==> src/rtl/result_bcd_converter_if.sv <==
// Result-to-BCD converter bus: trigger/operand from the controller side,
// converted digits, sign, blank mask and overflow back to the display side.
// Optional feature macro: BCD_SEVSEG_EN adds seg/seg_minus segment outputs.
interface result_bcd_converter_if #(
    parameter int WIDTH      = 16,
    parameter int NUM_DIGITS = 5
);
    logic                    start;
    logic [WIDTH-1:0]        din;
    logic                    busy;
    logic                    valid;
    logic                    sign;
    logic [4*NUM_DIGITS-1:0] bcd;
    logic [NUM_DIGITS-1:0]   blank;
    logic                    ovf;
`ifdef BCD_SEVSEG_EN
    logic [7*NUM_DIGITS-1:0] seg;
    logic                    seg_minus;

    modport master (
        output start, din,
        input  busy, valid, sign, bcd, blank, ovf, seg, seg_minus
    );

    modport slave (
        input  start, din,
        output busy, valid, sign, bcd, blank, ovf, seg, seg_minus
    );
`else
    modport master (
        output start, din,
        input  busy, valid, sign, bcd, blank, ovf
    );

    modport slave (
        input  start, din,
        output busy, valid, sign, bcd, blank, ovf
    );
`endif
endinterface

==> src/rtl/result_bcd_converter.sv <==
// Converts the controller's sign-magnitude result into BCD digits with an
// iterative double-dabble (one magnitude bit per cycle), producing sign,
// leading-zero blank mask and overflow flag for the display driver.
// Optional feature macro: BCD_SEVSEG_EN adds registered active-low
// seven-segment glyphs per digit plus a minus-sign segment.
module result_bcd_converter #(
    parameter int WIDTH      = 16,
    parameter int NUM_DIGITS = 5
) (
    input  logic                   clk,
    input  logic                   RST,
    result_bcd_converter_if.slave  bus
);

    localparam int BCD_W = 4 * NUM_DIGITS;
    localparam int MAG_W = WIDTH - 1;
    localparam int CNT_W = $clog2(WIDTH);

    localparam logic [1:0] ST_IDLE  = 2'd0;
    localparam logic [1:0] ST_SHIFT = 2'd1;
    localparam logic [1:0] ST_DONE  = 2'd2;

    localparam logic [NUM_DIGITS-1:0] BLANK_RST = {{(NUM_DIGITS-1){1'b1}}, 1'b0};

    logic [1:0]            state_q,   state_d;
    logic                  start_q,   start_d;
    logic [MAG_W-1:0]      mag_q,     mag_d;
    logic [BCD_W-1:0]      acc_q,     acc_d;
    logic [CNT_W-1:0]      cnt_q,     cnt_d;
    logic                  ovf_int_q, ovf_int_d;
    logic                  sign_in_q, sign_in_d;
    logic                  nz_q,      nz_d;
    logic                  busy_q,    busy_d;
    logic                  valid_q,   valid_d;
    logic                  sign_q,    sign_d;
    logic [BCD_W-1:0]      bcd_q,     bcd_d;
    logic [NUM_DIGITS-1:0] blank_q,   blank_d;
    logic                  ovf_q,     ovf_d;

    logic                  trigger;
    logic [BCD_W-1:0]      adj;
    logic [NUM_DIGITS-1:0] blank_calc;
    logic                  zero_above;

`ifdef BCD_SEVSEG_EN
    logic [7*NUM_DIGITS-1:0] seg_q,       seg_d;
    logic                    seg_minus_q, seg_minus_d;

    // Active-low {g,f,e,d,c,b,a} glyph for one BCD digit; non-BCD codes go dark.
    function automatic logic [6:0] seg_glyph(input logic [3:0] digit);
        case (digit)
            4'd0:    seg_glyph = 7'b1000000;
            4'd1:    seg_glyph = 7'b1111001;
            4'd2:    seg_glyph = 7'b0100100;
            4'd3:    seg_glyph = 7'b0110000;
            4'd4:    seg_glyph = 7'b0011001;
            4'd5:    seg_glyph = 7'b0010010;
            4'd6:    seg_glyph = 7'b0000010;
            4'd7:    seg_glyph = 7'b1111000;
            4'd8:    seg_glyph = 7'b0000000;
            4'd9:    seg_glyph = 7'b0010000;
            default: seg_glyph = 7'b1111111;
        endcase
    endfunction
`endif

    // Start only on a fresh rising edge of the completion flag while idle; edges during a conversion are dropped.
    assign trigger = bus.start & ~start_q & (state_q == ST_IDLE);

    // Digit adjust (+3 on >=5) and leading-zero mask derived from the accumulator.
    always_comb begin
        adj        = acc_q;
        blank_calc = '0;
        zero_above = 1'b1;
        for (int i = 0; i < NUM_DIGITS; i++) begin
            if (acc_q[4*i +: 4] >= 4'd5) begin
                adj[4*i +: 4] = acc_q[4*i +: 4] + 4'd3;
            end
        end
        for (int i = NUM_DIGITS - 1; i >= 1; i--) begin
            zero_above    = zero_above & (acc_q[4*i +: 4] == 4'd0);
            blank_calc[i] = zero_above;
        end
        if (ovf_int_q) begin
            blank_calc = '0;
        end
    end

    // Sequencer and shift datapath: load on trigger, shift the magnitude into the BCD accumulator, then publish.
    always_comb begin
        state_d   = state_q;
        start_d   = bus.start;
        mag_d     = mag_q;
        acc_d     = acc_q;
        cnt_d     = cnt_q;
        ovf_int_d = ovf_int_q;
        sign_in_d = sign_in_q;
        nz_d      = nz_q;
        case (state_q)
            ST_IDLE: begin
                if (trigger) begin
                    mag_d     = bus.din[MAG_W-1:0];
                    acc_d     = '0;
                    ovf_int_d = 1'b0;
                    sign_in_d = bus.din[WIDTH-1];
                    nz_d      = |bus.din[MAG_W-1:0];
                    cnt_d     = CNT_W'(WIDTH - 1);
                    state_d   = ST_SHIFT;
                end
            end
            ST_SHIFT: begin
                ovf_int_d = ovf_int_q | adj[BCD_W-1];
                acc_d     = {adj[BCD_W-2:0], mag_q[MAG_W-1]};
                mag_d     = {mag_q[MAG_W-2:0], 1'b0};
                cnt_d     = cnt_q - CNT_W'(1);
                if (cnt_q == CNT_W'(1)) begin
                    state_d = ST_DONE;
                end
            end
            ST_DONE: begin
                state_d = ST_IDLE;
            end
            default: begin
                state_d = ST_IDLE;
            end
        endcase
    end

    // Output registers only change in the publish cycle and hold between conversions.
    always_comb begin
        busy_d  = (state_d != ST_IDLE);
        valid_d = 1'b0;
        sign_d  = sign_q;
        bcd_d   = bcd_q;
        blank_d = blank_q;
        ovf_d   = ovf_q;
`ifdef BCD_SEVSEG_EN
        seg_d       = seg_q;
        seg_minus_d = seg_minus_q;
`endif
        if (state_q == ST_DONE) begin
            valid_d = 1'b1;
            sign_d  = sign_in_q & nz_q;
            bcd_d   = acc_q;
            blank_d = blank_calc;
            ovf_d   = ovf_int_q;
`ifdef BCD_SEVSEG_EN
            for (int i = 0; i < NUM_DIGITS; i++) begin
                seg_d[7*i +: 7] = blank_calc[i] ? 7'b1111111 : seg_glyph(acc_q[4*i +: 4]);
            end
            seg_minus_d = ~(sign_in_q & nz_q);
`endif
        end
    end

    // State and output flops; reset aborts any conversion in progress and forgets the last start level.
    always_ff @(posedge clk) begin
        if (RST) begin
            state_q   <= ST_IDLE;
            start_q   <= 1'b0;
            mag_q     <= '0;
            acc_q     <= '0;
            cnt_q     <= '0;
            ovf_int_q <= 1'b0;
            sign_in_q <= 1'b0;
            nz_q      <= 1'b0;
            busy_q    <= 1'b0;
            valid_q   <= 1'b0;
            sign_q    <= 1'b0;
            bcd_q     <= '0;
            blank_q   <= BLANK_RST;
            ovf_q     <= 1'b0;
`ifdef BCD_SEVSEG_EN
            seg_q       <= '1;
            seg_minus_q <= 1'b1;
`endif
        end else begin
            state_q   <= state_d;
            start_q   <= start_d;
            mag_q     <= mag_d;
            acc_q     <= acc_d;
            cnt_q     <= cnt_d;
            ovf_int_q <= ovf_int_d;
            sign_in_q <= sign_in_d;
            nz_q      <= nz_d;
            busy_q    <= busy_d;
            valid_q   <= valid_d;
            sign_q    <= sign_d;
            bcd_q     <= bcd_d;
            blank_q   <= blank_d;
            ovf_q     <= ovf_d;
`ifdef BCD_SEVSEG_EN
            seg_q       <= seg_d;
            seg_minus_q <= seg_minus_d;
`endif
        end
    end

    assign bus.busy  = busy_q;
    assign bus.valid = valid_q;
    assign bus.sign  = sign_q;
    assign bus.bcd   = bcd_q;
    assign bus.blank = blank_q;
    assign bus.ovf   = ovf_q;
`ifdef BCD_SEVSEG_EN
    assign bus.seg       = seg_q;
    assign bus.seg_minus = seg_minus_q;
`endif

endmodule

==> src/flat_wrapper.sv <==
// flat-port wrapper written by rule: the top's interface ports become plain ports
module result_bcd_converter_flat 
#(
    parameter int WIDTH      = 16,
    parameter int NUM_DIGITS = 5
)
  (clk, RST, bus_start, bus_din, bus_busy, bus_valid, bus_sign, bus_bcd, bus_blank, bus_ovf);
  result_bcd_converter_if #(.WIDTH(WIDTH), .NUM_DIGITS(NUM_DIGITS)) bus_i ();
  input  logic clk;
  input  logic RST;
  input wire logic [$bits(bus_i.start)-1:0] bus_start;
  input wire logic [$bits(bus_i.din)-1:0] bus_din;
  output wire logic [$bits(bus_i.busy)-1:0] bus_busy;
  output wire logic [$bits(bus_i.valid)-1:0] bus_valid;
  output wire logic [$bits(bus_i.sign)-1:0] bus_sign;
  output wire logic [$bits(bus_i.bcd)-1:0] bus_bcd;
  output wire logic [$bits(bus_i.blank)-1:0] bus_blank;
  output wire logic [$bits(bus_i.ovf)-1:0] bus_ovf;
  assign bus_i.start = bus_start;
  assign bus_i.din = bus_din;
  assign bus_busy = bus_i.busy;
  assign bus_valid = bus_i.valid;
  assign bus_sign = bus_i.sign;
  assign bus_bcd = bus_i.bcd;
  assign bus_blank = bus_i.blank;
  assign bus_ovf = bus_i.ovf;
  result_bcd_converter #(.WIDTH(WIDTH), .NUM_DIGITS(NUM_DIGITS)) u_core (.clk(clk), .RST(RST), .bus(bus_i));
endmodule
==> config.mk <==
export PLATFORM = ihp-sg13g2
export DESIGN_NAME = result_bcd_converter_flat
export DESIGN_NICKNAME = d
export VERILOG_FILES = /design/src/rtl/result_bcd_converter_if.sv /design/src/rtl/result_bcd_converter.sv /design/src/flat_wrapper.sv
export SDC_FILE = /design/constraint.sdc
export NUM_CORES = 1
export LEC_CHECK = 0
export ABC_CLOCK_PERIOD_IN_PS = 1800
export BUFFER_PORTS_ARGS = -buffer_cell sg13g2_buf_2
export CAP_MARGIN = 20
export CORE_AREA = 18 18 141 144
export CTS_BUF_LIST = sg13g2_buf_8
export DETAILED_ROUTE_END_ITERATION = 10
export DIE_AREA = 0 0 159 162
export HOLD_SLACK_MARGIN = 0.12
export PLACE_DENSITY = 0.7
export SYNTH_ARGS = -nofsm -noshare
export SYNTH_HDL_FRONTEND = slang
export SYNTH_SLANG_ARGS = --single-unit
==> constraint.sdc <==
create_clock -name clk -period 1.8 [get_ports clk]
set_clock_uncertainty 0.2 [all_clocks]
set_input_delay 0.18 -clock clk [delete_from_list [all_inputs] [get_ports clk]]
set_output_delay 0.18 -clock clk [all_outputs]
set_load 0.02 [all_outputs]
# --- Word-level counts from Yosys, hierarchy flattened ---
# Cells that the tools add are included.
word_totals:
  out_inout_bits: 29
  ff_bits: 74
  inputBits: 19
  wordCells: 65
op_classes:
  n_reduce_logical: 10
  mux: 18
  n_lt_le_gt_ge: 5
  n_bitwise: 8
  eq_ne: 4
  addsub: 6
ops:
  columns: ["op", "n"]
  rows:
  - ["$pmux 20 s2", 1]
  - ["$pmux 15 s2", 1]
  - ["$mux 4", 6]
  - ["$add 4x2->4 const B", 5]
  - ["$ge 4x3->1 const B", 5]
  - ["$mux 20", 1]
  - ["$logic_not 4->1", 4]
  - ["$mux 15", 1]
  - ["$reduce_or 15->1", 1]
  - ["$pmux 4 s2", 1]
  - ["$and 1x1->1", 6]
  - ["$mux 5", 1]
  - ["$eq 4x1->1 const B", 1]
  - ["$mux 2", 2]
  - ["$pmux 2 s2", 1]
  - ["$reduce_and 2->1", 2]
  - ["$reduce_bool 2->1", 2]
  - ["$sub 4x1->4 const B", 1]
  - ["$eq 2x1->1 const B", 1]
  - ["$eq 2x2->1 const B", 1]
  - ["$logic_not 2->1", 1]
  - ["$mux 1", 2]
  - ["$ne 2x1->1 const B", 1]
  - ["$pmux 1 s2", 1]
  - ["other kinds (2)", 2]

# --- Longest topological paths before layout ---
# Gate-level depths: netlist of run 1.
depth:
  depth_word: 6
  ltp_mapped: 7
  mapped_depth_nobuf: 5

# --- Worst setup path before layout of run 1 ---
# No wires, ideal clock.
synth_path:
  kind: "reg-to-reg"
  from: "register u_core.acc_q[18]"
  to: "register u_core.blank_q[1] (netlist: u_core.bus.blank[1])"
  period_less_slack_ns: 1.039
  setup_ns: 0.129
  t_required_ns: 1.471
  t_arrival_ns: 0.710
  path_slack_ns: 0.761
  path_stages_with_launch: 5
  path_buffers: 0
  cell_sequence: "dfrbpq_1 > or2_1 > nor4_2 > nand4_1 > o21ai_1"
synth_between:
  elab_chain_cells: 5
synth_lines:
  columns: ["item", "line", "rtl"]
  rows:
  - ["start: declaration", "result_bcd_converter.sv:28", "logic [BCD_W-1:0] acc_q, acc_d;"]
  - ["start signal: assignment", "result_bcd_converter.sv:162", "acc_q <= '0;"]
  - ["start signal: assignment", "result_bcd_converter.sv:181", "acc_q <= acc_d;"]
  - ["$logic_not 4->1", "result_bcd_converter.sv:81", "zero_above = zero_above & (acc_q[4*i +: 4] == 4'd0);"]
  - ["$and 1x1->1 (3 in series)", "result_bcd_converter.sv:81", null]
  - ["$mux 5", "result_bcd_converter.sv:84", "if (ovf_int_q) begin"]
  - ["end signal: assignment", "result_bcd_converter.sv:190", "blank_q <= blank_d;"]
  - ["end: declaration", "result_bcd_converter.sv:37", "logic [NUM_DIGITS-1:0] blank_q, blank_d;"]
# No other way between the ends.
# A chain may end at the register's enable or synchronous reset.

==> results_dict.tcl, run 1 <==
set metrics [dict create \
    port_buffers 46 \
    drv_fanout 1 \
    grt_max_degree 17 \
    synth-main-ff-cell "dfrbpq_1" \
    antenna_found_initial 0 \
    clock-sinks 73 \
    syn_area_um2 6610 \
    routed_wl_um 12700 \
    htree_levels 4 \
    die_y_um 162 \
    fp.dieW_um 159 \
    rsz0062_at_grt "no" \
    synth_xor_area_share_pct 1.54 \
    fillers 839 \
    clk_pin_slew_ns 0.03 \
    n_tap_cell 0 \
    dpl.hpwl_um 9100 \
    num_antenna_cells 0 \
    drt-metal2-wl_um 6960 \
    cts_root_buf "buf_8" \
    fp.coreArea_um2 15300 \
    slew_violations 0 \
    vias_per_cell 5.41 \
    holdCritPathClass "flip-flop to flip-flop" \
    first_global_vias 3345 \
    synth-compound-area-share_pct 17.4 \
    synth_cells 384 \
    design_area_um2 8790 \
    grt_pass1_wl_um 20400 \
    place_congestion 0.507 \
    crit_path_start_kind "input port" \
    slew_headroom_pct 87.5 \
    synth_top_area_share_pct 54.1 \
    synth_simple_gate_area_share_pct 20.0 \
    worstSkewPairLatency_ns 0.22 \
    synthTopCellsByArea "dfrbpq_1 (54%), a21oi_1 (7.7%), nand2_1 (6.5%), o21ai_1 (5.4%), buf_8 (3.2%)" \
    initial_core_util_pct 43.3 \
    grt_use_total_pct 6.90 \
    p_leak_nw 455 \
    ys_warn_count 1 \
    drc 0 \
    worstPathRequired_ns 1.70 \
    seqCellArea_um2 3580 \
    synth_comb_area_leader "simple AND/OR/NAND/NOR gates" \
    drive_gt1_share_pct 14.5 \
    fmax_ghz 0.579 \
    wl_per_cell_um 21.3 \
    post-route-period-util_pct 96.0 \
    wl_metal4_um 496 \
    cts_inserted_buffers 17 \
    reg2reg_depth 7 \
    num_io_pins 48 \
    overflow 0 \
    ys_seq_area_share_pct 54.1 \
    final_antenna_net_count 0 \
    firstDrtPassIters 4 \
    nets 607 \
    dpl_cell_area_um2 7450 \
    via_count 3211 \
    synth_mux_area_share_pct 0.549 \
    fin_tns_setup_ns 0 \
    worstPathArrival_ns 1.63 \
    clockBufferDepth 2 \
    synth.largest_area_cell "dfrbpq_1" \
    cts_tree "built" \
    syn_to_final_growth_pct 33.0 \
    outcome "finished with violations" \
    multi_input_area_um2 2610 \
    cap_violations 0 \
    wl_metal3_um 5200 \
    whs_path_depth 2 \
    violations "fanout limit" \
    critPathCaptureType "flip-flop" \
    synth_cell_types 34 \
    report.final.hold_viol_count 0 \
    die-area_um2 25800 \
    final_cells 593 \
    placed_cells 512 \
    power_density_nw_per_um2 416 \
    setup.worst_path.class "input port to flip-flop" \
    drtIter0Drc 188 \
    finalCriticalPeriod_ns 1.73 \
    crit_fanout 6 \
    peakVddDrop_mv 5.82 \
    syn-mean-instance-area_um2 17.2 \
    setup_viol 0 \
    rows 33 \
    tightest_slew_ns 0.315 \
    ys_seq_elements 73 \
]
## area by class of cell
type	count	area share [%]
Timing Repair Buffer	136	17.8
Clock buffer	17	4.56
Inverter	11	0.702
Clock inverter	7	0.433
Sequential cell	73	40.7
Tie cell	74	6.11
Multi-Input combinational cell	275	29.7
## cell usage after synthesis (6+ instances only)
cell,instances
dfrbpq_1,73
nand2_1,59
a21oi_1,56
o21ai_1,39
nand3_1,23
nor2_1,15
a21o_1,12
and2_1,12
inv_1,10
buf_8,9
buf_1,7
or2_1,6
## cell families (layout without fill, tap and decap cells)
group,count (synthesis),after routing
xor+xnor,7,7
flops,73,73
other cells,2,74
mux,2,2
compound gates,117,117
buf+inv,34,171
simple gates,149,149
## per-layer routing
layer	global-route usage [%]	vias up	share of wire, %
Metal1	-	1729	-
Metal2	18.2	1394	55
Metal3	10.1	86	41
Metal4	0.394	2	3.9
Metal5	0	-	0.0079
## report_power, final
group / switching [mW] / internal [mW]
combinational: 0.139 / 0.115
clock: 0.434 / 0.697
sequential: 0.0207 / 2.25
## sequential cells by signal, indices dropped and copies added (netlist names)
signal / count
u_core.acc_q: 20
u_core.bus.bcd: 20
u_core.mag_q: 15
u_core.bus.blank: 4
u_core.cnt_q: 4
u_core.state_q: 2
u_core.bus.busy: 1
u_core.bus.ovf: 1
u_core.bus.sign: 1
u_core.bus.valid: 1
u_core.nz_q: 1
u_core.ovf_int_q: 1
u_core.sign_in_q: 1
u_core.start_q: 1
## through the flow
| step | total power, mW | utilization, % | hold slack (ns) | worst slack [ns] |
|---|---|---|---|---|
| after floorplan | 2.44 | - | 0.0656 | 0.761 |
| after global placement | 2.48 | 48.8 | 0.0762 | 0.386 |
| after detailed placement | 2.48 | 48.8 | 0.0805 | 0.350 |
| after CTS | 3.66 | 57.3 | 0.121 | 0.0216 |
| after global routing | 3.78 | 57.6 | 0.144 | 0.00476 |
| final | 3.65 | 57.6 | 0.117 | 0.0718 |
## critical path, cell delays in order
cell and delay (ns):
dlygate4sd3_1 0.36, buf_2 0.10, inv_1 0.13, buf_2 0.15, buf_1 0.15, nand3_1 0.11, o21ai_1 0.06, dlygate4sd3_1 0.39
## worst paths after layout
kind	slack (ns)	end	start
worst min register to register	0.12	u_core.bus.bcd[15]	u_core.bus.bcd[15]
worst max register to register	0.14	u_core.bus.bcd[12]	u_core.state_q[1]
worst max-delay path	0.07	u_core.mag_q[5]	RST
worst min-delay path	0.12	u_core.bus.bcd[15]	u_core.bus.bcd[15]
## what timing repair did
item / in CTS / in global routing
resized for setup: 0 / 4
setup endpoints to repair: 0 / 3
hold endpoints to repair: 43 / 0
setup buffers: 0 / 4
hold buffers: 53 / 0
## layout by cell type, fill, tap and decap left out, drive strengths merged
cell,count
nor4,10
or2,6
and4,1
dfrbpq,73
xor2,3
a21o,12
buf,100
nand2b,2
nor3,5
nand3,23
nor2b,5
nand2,62
a21oi,61
nor2,17
and3,1
dlygate4sd3,53
xnor2,4
a221oi,2
o21ai,39
a22oi,3
inv,18
and2,12
nand4,5
tielo,1
mux2,2
tiehi,73
Power figures use the tool's default switching activity.
==> inputs of run 2 (changes only) <==
--- a/config.mk
+++ b/config.mk
@@ -8,10 +8,10 @@
 export ABC_CLOCK_PERIOD_IN_PS = 1800
 export BUFFER_PORTS_ARGS = -buffer_cell sg13g2_buf_2
 export CAP_MARGIN = 20
-export CORE_AREA = 18 18 141 144
+export CORE_AREA = 25 25 148 151
 export CTS_BUF_LIST = sg13g2_buf_8
 export DETAILED_ROUTE_END_ITERATION = 10
-export DIE_AREA = 0 0 159 162
+export DIE_AREA = 0 0 173 176
 export HOLD_SLACK_MARGIN = 0.12
 export PLACE_DENSITY = 0.7
 export SYNTH_ARGS = -nofsm -noshare
==> results_dict.tcl, run 2 (synthesis gave the netlist of run 1 again) <==
set metrics [dict create \
    holdCritPathClass "flip-flop to flip-flop" \
    clockBufferDepth 2 \
    place_worst_setup_slack_ns 0.388 \
    crit_fanout 6 \
    worstPathRequired_ns 1.71 \
    num_antenna_cells 0 \
    finalCriticalPeriod_ns 1.71 \
    path_cells "dlygate4sd3_1 -> buf_2 -> nand2b_1 -> a21oi_2 -> nand2_2 -> buf_1 -> o21ai_1 -> dlygate4sd3_1" \
    design_area_um2 8750 \
    drc 0 \
    worstSkewPairLatency_ns 0.23 \
    setup_viol 0 \
    port_buffers 46 \
    first_global_vias 3263 \
    peakVddDrop_mv 5.10 \
    slew_headroom_pct 86.3 \
    cap_violations 0 \
    crit_path_start_kind "input port" \
    dpl_cell_area_um2 7430 \
    tightest_slew_ns 0.343 \
    crit_path_max_incr_delay_ns 0.38 \
    rows 32 \
    critPathBufInv 4 \
    violations "fanout limit" \
    placed_cells 509 \
    fin_tns_setup_ns 0 \
    power_density_nw_per_um2 418 \
    path_common_cell "dlygate4sd3_1" \
    grt_pass1_wl_um 21000 \
    setup.worst_path.class "input port to flip-flop" \
    final.setup.worst_slack_ns 0.0865 \
    whs_ns 0.111 \
    slew_violations 0 \
    vias_per_cell 5.45 \
    die-area_um2 30400 \
    drtIter0Drc 193 \
    routed_wl_um 13100 \
    p_total_mw 3.66 \
    antenna_found_initial 0 \
    wl_per_cell_um 22.1 \
    final_cells 592 \
    drive_gt1_share_pct 15.0 \
    report.final.hold_viol_count 0 \
    fp.dieW_um 173 \
    outcome "finished with violations" \
    rsz0062_at_grt "no" \
    critPathSlowestCell "dlygate4sd3_1" \
    post-route-period-util_pct 95.2 \
    initial_core_util_pct 44.7 \
    grt_use_total_pct 5.93 \
    clock-sinks 73 \
    fp.coreArea_um2 14800 \
    firstDrtPassIters 4 \
    grt_max_degree 17 \
    fmax_ghz 0.584 \
    cpLargestDelayFamily "buffers and inverters" \
    drv_fanout 1 \
    final_util_pct 59.1 \
    final_cell_mix "dfrbpq_1 (73), tiehi (73), nand2_1 (59)" \
    cts_root_buf "buf_8" \
    overflow 0 \
    n_tap_cell 0 \
    p_leak_nw 429 \
    num_io_pins 48 \
    dpl.hpwl_um 9370 \
    clk_pin_slew_ns 0.03 \
    die_y_um 176 \
    via_count 3226 \
    place_congestion 0.495 \
    cts_tree "built" \
    critPathCaptureType "flip-flop" \
    final_antenna_net_count 0 \
    cts_inserted_buffers 17 \
    worstPathArrival_ns 1.62 \
    nets 606 \
    syn_to_final_growth_pct 32.4 \
    htree_levels 4 \
]
## run 2: cell count changes in the layout (fill, tap and decap cells not counted), sizes merged
cell	previous run	this run
buf	100	103
dlygate4sd3	53	49
## run 2: final cells by class
cell class / instances / area (µm²)
multi-input combinational: 275 / 2620
clock inverter: 7 / 38.1
inverter: 11 / 61.7
timing repair buffer: 135 / 1520
tie: 74 / 537
sequential: 73 / 3580
clock buffer: 17 / 401
fill: 806 / 6050
## run 2: final timing paths
check                                   startpoint                 end  slack, ns  cells after the start
worst max-delay path                     bus_start     u_core.mag_q[6]       0.09                      8
worst min-delay path            u_core.bus.bcd[17]  u_core.bus.bcd[17]       0.11                      2
worst max register to register   u_core.state_q[0]     u_core.mag_q[6]       0.15                      7
worst min register to register  u_core.bus.bcd[17]  u_core.bus.bcd[17]       0.11                      2
## run 2: report_power, final
part           internal [mW]  switching [mW]
logic                  0.118           0.142
clock network          0.698           0.436
registers               2.25          0.0208
total                   3.06           0.599
## run 2: repair_timing
action,in CTS,in global routing
setup buffers,0,10
gates resized for setup,0,5
setup endpoints to repair,0,5
hold endpoints to repair,38,0
hold buffers,49,0
## run 2: layer usage
metal	wire length, µm	GRT usage, %	vias up
Metal3	5230	8.37	62
Metal4	317	0.102	0
Metal1	-	-	1728
Metal2	7550	16.2	1436
Metal5	0	0	-
## run 2: tightest hold or removal path: cells and delay by family (launching register included)
kind,cells,cell delay [ns]
AOI/OAI and AO/OA,1,0.05
DFF,1,0.18
and+or+nand+nor,1,0.04
==> inputs of run 3 (changes only) <==
--- a/config.mk
+++ b/config.mk
@@ -5,15 +5,18 @@
 export SDC_FILE = /design/constraint.sdc
 export NUM_CORES = 1
 export LEC_CHECK = 0
+export ABC_AREA = 1
 export ABC_CLOCK_PERIOD_IN_PS = 1800
 export BUFFER_PORTS_ARGS = -buffer_cell sg13g2_buf_2
 export CAP_MARGIN = 20
-export CORE_AREA = 25 25 148 151
+export CELL_PAD_IN_SITES_DETAIL_PLACEMENT = 1
+export CELL_PAD_IN_SITES_GLOBAL_PLACEMENT = 2
+export CORE_AREA = 25 25 150 153
 export CTS_BUF_LIST = sg13g2_buf_8
 export DETAILED_ROUTE_END_ITERATION = 10
-export DIE_AREA = 0 0 173 176
+export DIE_AREA = 0 0 175 178
 export HOLD_SLACK_MARGIN = 0.12
-export PLACE_DENSITY = 0.7
+export PLACE_DENSITY = 0.92
 export SYNTH_ARGS = -nofsm -noshare
 export SYNTH_HDL_FRONTEND = slang
 export SYNTH_SLANG_ARGS = --single-unit
==> results_dict.tcl, run 3 <==
set metrics [dict create \
    drtIter0Drc 173 \
    holdCritPathClass "flip-flop to flip-flop" \
    firstDrtPassIters 4 \
    reg2reg_depth 7 \
    outcome "finished with violations" \
    setup.worst_path.class "input port to flip-flop" \
    die-area_um2 31200 \
    startpoint "RST" \
    power_density_nw_per_um2 438 \
    port_buffers 46 \
    htree_levels 4 \
    rsz0062_at_grt "no" \
    mostFrequentLayoutCell "nand2_1" \
    setup_viol 0 \
    grt_pass1_wl_um 21800 \
    antenna_found_initial 0 \
    p_leak_nw 438 \
    first_global_vias 3344 \
    fmax_ghz 0.603 \
    overflow 0 \
    syn-mean-instance-area_um2 15.7 \
    vias_per_cell 5.19 \
    fin_tns_setup_ns 0 \
    routed_wl_um 13600 \
    tightest_slew_ns 0.209 \
    cts_tree "built" \
    grt_use_total_pct 6.15 \
    syn_to_final_growth_pct 34.0 \
    crit_path_start_kind "input port" \
    worstPathRequired_ns 1.71 \
    clk_pin_slew_ns 0.03 \
    rows 33 \
    cap_violations 0 \
    worstSkewPairLatency_ns 0.23 \
    drv_fanout 1 \
    r2r-end "u_core.mag_q[5]" \
    whs_ns 0.118 \
    peakVddDrop_mv 6.74 \
    synthTopCellsByArea "dfrbpq_1 (57%), nand2_1 (10%), o21ai_1 (8.0%), a21oi_1 (6.9%), nand3_1 (3.5%)" \
    clock-sinks 73 \
    report.final.hold_viol_count 0 \
    design_area_um2 8400 \
    ys_seq_area_share_pct 57.1 \
    n_tap_cell 0 \
    drive_gt1_share_pct 13.1 \
    nets 609 \
    dpl.hpwl_um 9990 \
    critPathCaptureType "flip-flop" \
    setup.worst_path.end "u_core.bus.sign" \
    grt_max_degree 17 \
    timing.rr.start "u_core.state_q[0]" \
    ys_seq_elements 73 \
    final_cell_mix "nand2_1 (88), dfrbpq_1 (73), tiehi (73)" \
    synth_cell_types 25 \
    cts_root_buf "buf_8" \
    drc 0 \
    fp.dieW_um 175 \
    via_count 3088 \
    num_io_pins 48 \
    slew_headroom_pct 91.7 \
    die_y_um 178 \
    dpl_cell_area_um2 7260 \
    place_congestion 0.507 \
    finalCriticalPeriod_ns 1.66 \
    synth-main-ff-cell "dfrbpq_1" \
    syn_area_um2 6270 \
    fp.coreArea_um2 15500 \
    synth.largest_area_cell "dfrbpq_1" \
    final_util_pct 54.1 \
    crit_fanout 8 \
    initial_core_util_pct 40.4 \
    synth_cells 398 \
    worstPathArrival_ns 1.57 \
    ys_warn_count 1 \
    cts_inserted_buffers 17 \
    final_antenna_net_count 0 \
    wl_per_cell_um 22.9 \
    yosys-top-cells-count "nand2_1 (88), dfrbpq_1 (73), o21ai_1 (55)" \
    reg2reg_slack_ns 0.15 \
    num_antenna_cells 0 \
    slew_violations 0 \
    whs_path_depth 2 \
    post-route-period-util_pct 92.2 \
    clockBufferDepth 2 \
    synth.most_common_cell "nand2_1" \
    synth_top_area_share_pct 57.1 \
    violations "fanout limit" \
]
## run 3: worst max-delay path, stage by stage
cell           delay, ns
dlygate4sd3_1       0.36
buf_2               0.12
buf_1               0.15
buf_2               0.15
nor2_1              0.09
nand3_1             0.08
dlygate4sd3_1       0.40
nand2_1             0.03
## run 3: cell type report
cell class | count | area (µm²)
repair buffers | 117 | 1320
fillers | 1062 | 7110
flip-flops and latches | 73 | 3580
clock inverters | 7 | 38.1
multi-input cells | 267 | 2300
tie cells | 74 | 537
clock buffers | 17 | 401
inverters | 40 | 232
## run 3: worst min path at each step
stage	from	to	slack, ns
after detailed placement	u_core.mag_q[14]	u_core.acc_q[0]	0.08
after CTS	u_core.mag_q[3]	u_core.mag_q[3]	0.12
after global placement	u_core.mag_q[14]	u_core.acc_q[0]	0.08
after global routing	u_core.mag_q[3]	u_core.mag_q[3]	0.14
after floorplan	u_core.mag_q[10]	u_core.mag_q[10]	0.07
final	u_core.mag_q[3]	u_core.mag_q[3]	0.12
## run 3: cells by family after synthesis
| group | Yosys count | share of synthesized area (%) |
|---|---|---|
| xor+xnor | 3 | 0.695 |
| other cells | 2 | 0.232 |
| compound gates | 105 | 15.3 |
| flops | 73 | 57.1 |
| buf+inv | 56 | 6.14 |
| simple gates | 159 | 20.6 |
## run 3: metal layers
metal	GRT usage (%)	share of wire [%]	routed length (µm)
Metal5	0	0	0
Metal4	0	1.3	176
Metal3	8.69	39	5290
Metal2	16.9	60	8140
## run 3: per-stage QoR
stage | setup WS, ns | std cells | total power, mW
after detailed placement | 0.355 | 526 | 2.49
after global placement | 0.425 | 526 | 2.48
final | 0.141 | 595 | 3.68
after global routing | 0.00866 | 595 | 3.81
after floorplan | 0.671 | 470 | 2.42
after CTS | 0.0193 | 591 | 3.69
## run 3: power by group
| group | internal [mW] | total, mW | switching (mW) |
|---|---|---|---|
| sequential | 2.25 | 2.28 | 0.0219 |
| clock | 0.698 | 1.15 | 0.451 |
| combinational | 0.112 | 0.252 | 0.140 |
| total | 3.06 | 3.68 | 0.613 |
## run 3: timing repair
action | in CTS | in global routing
gates resized for setup | 0 | 3
hold buffers | 41 | 0
endpoints found under the hold margin | 30 | 0
setup endpoints to repair | 0 | 5
setup buffers | 0 | 5
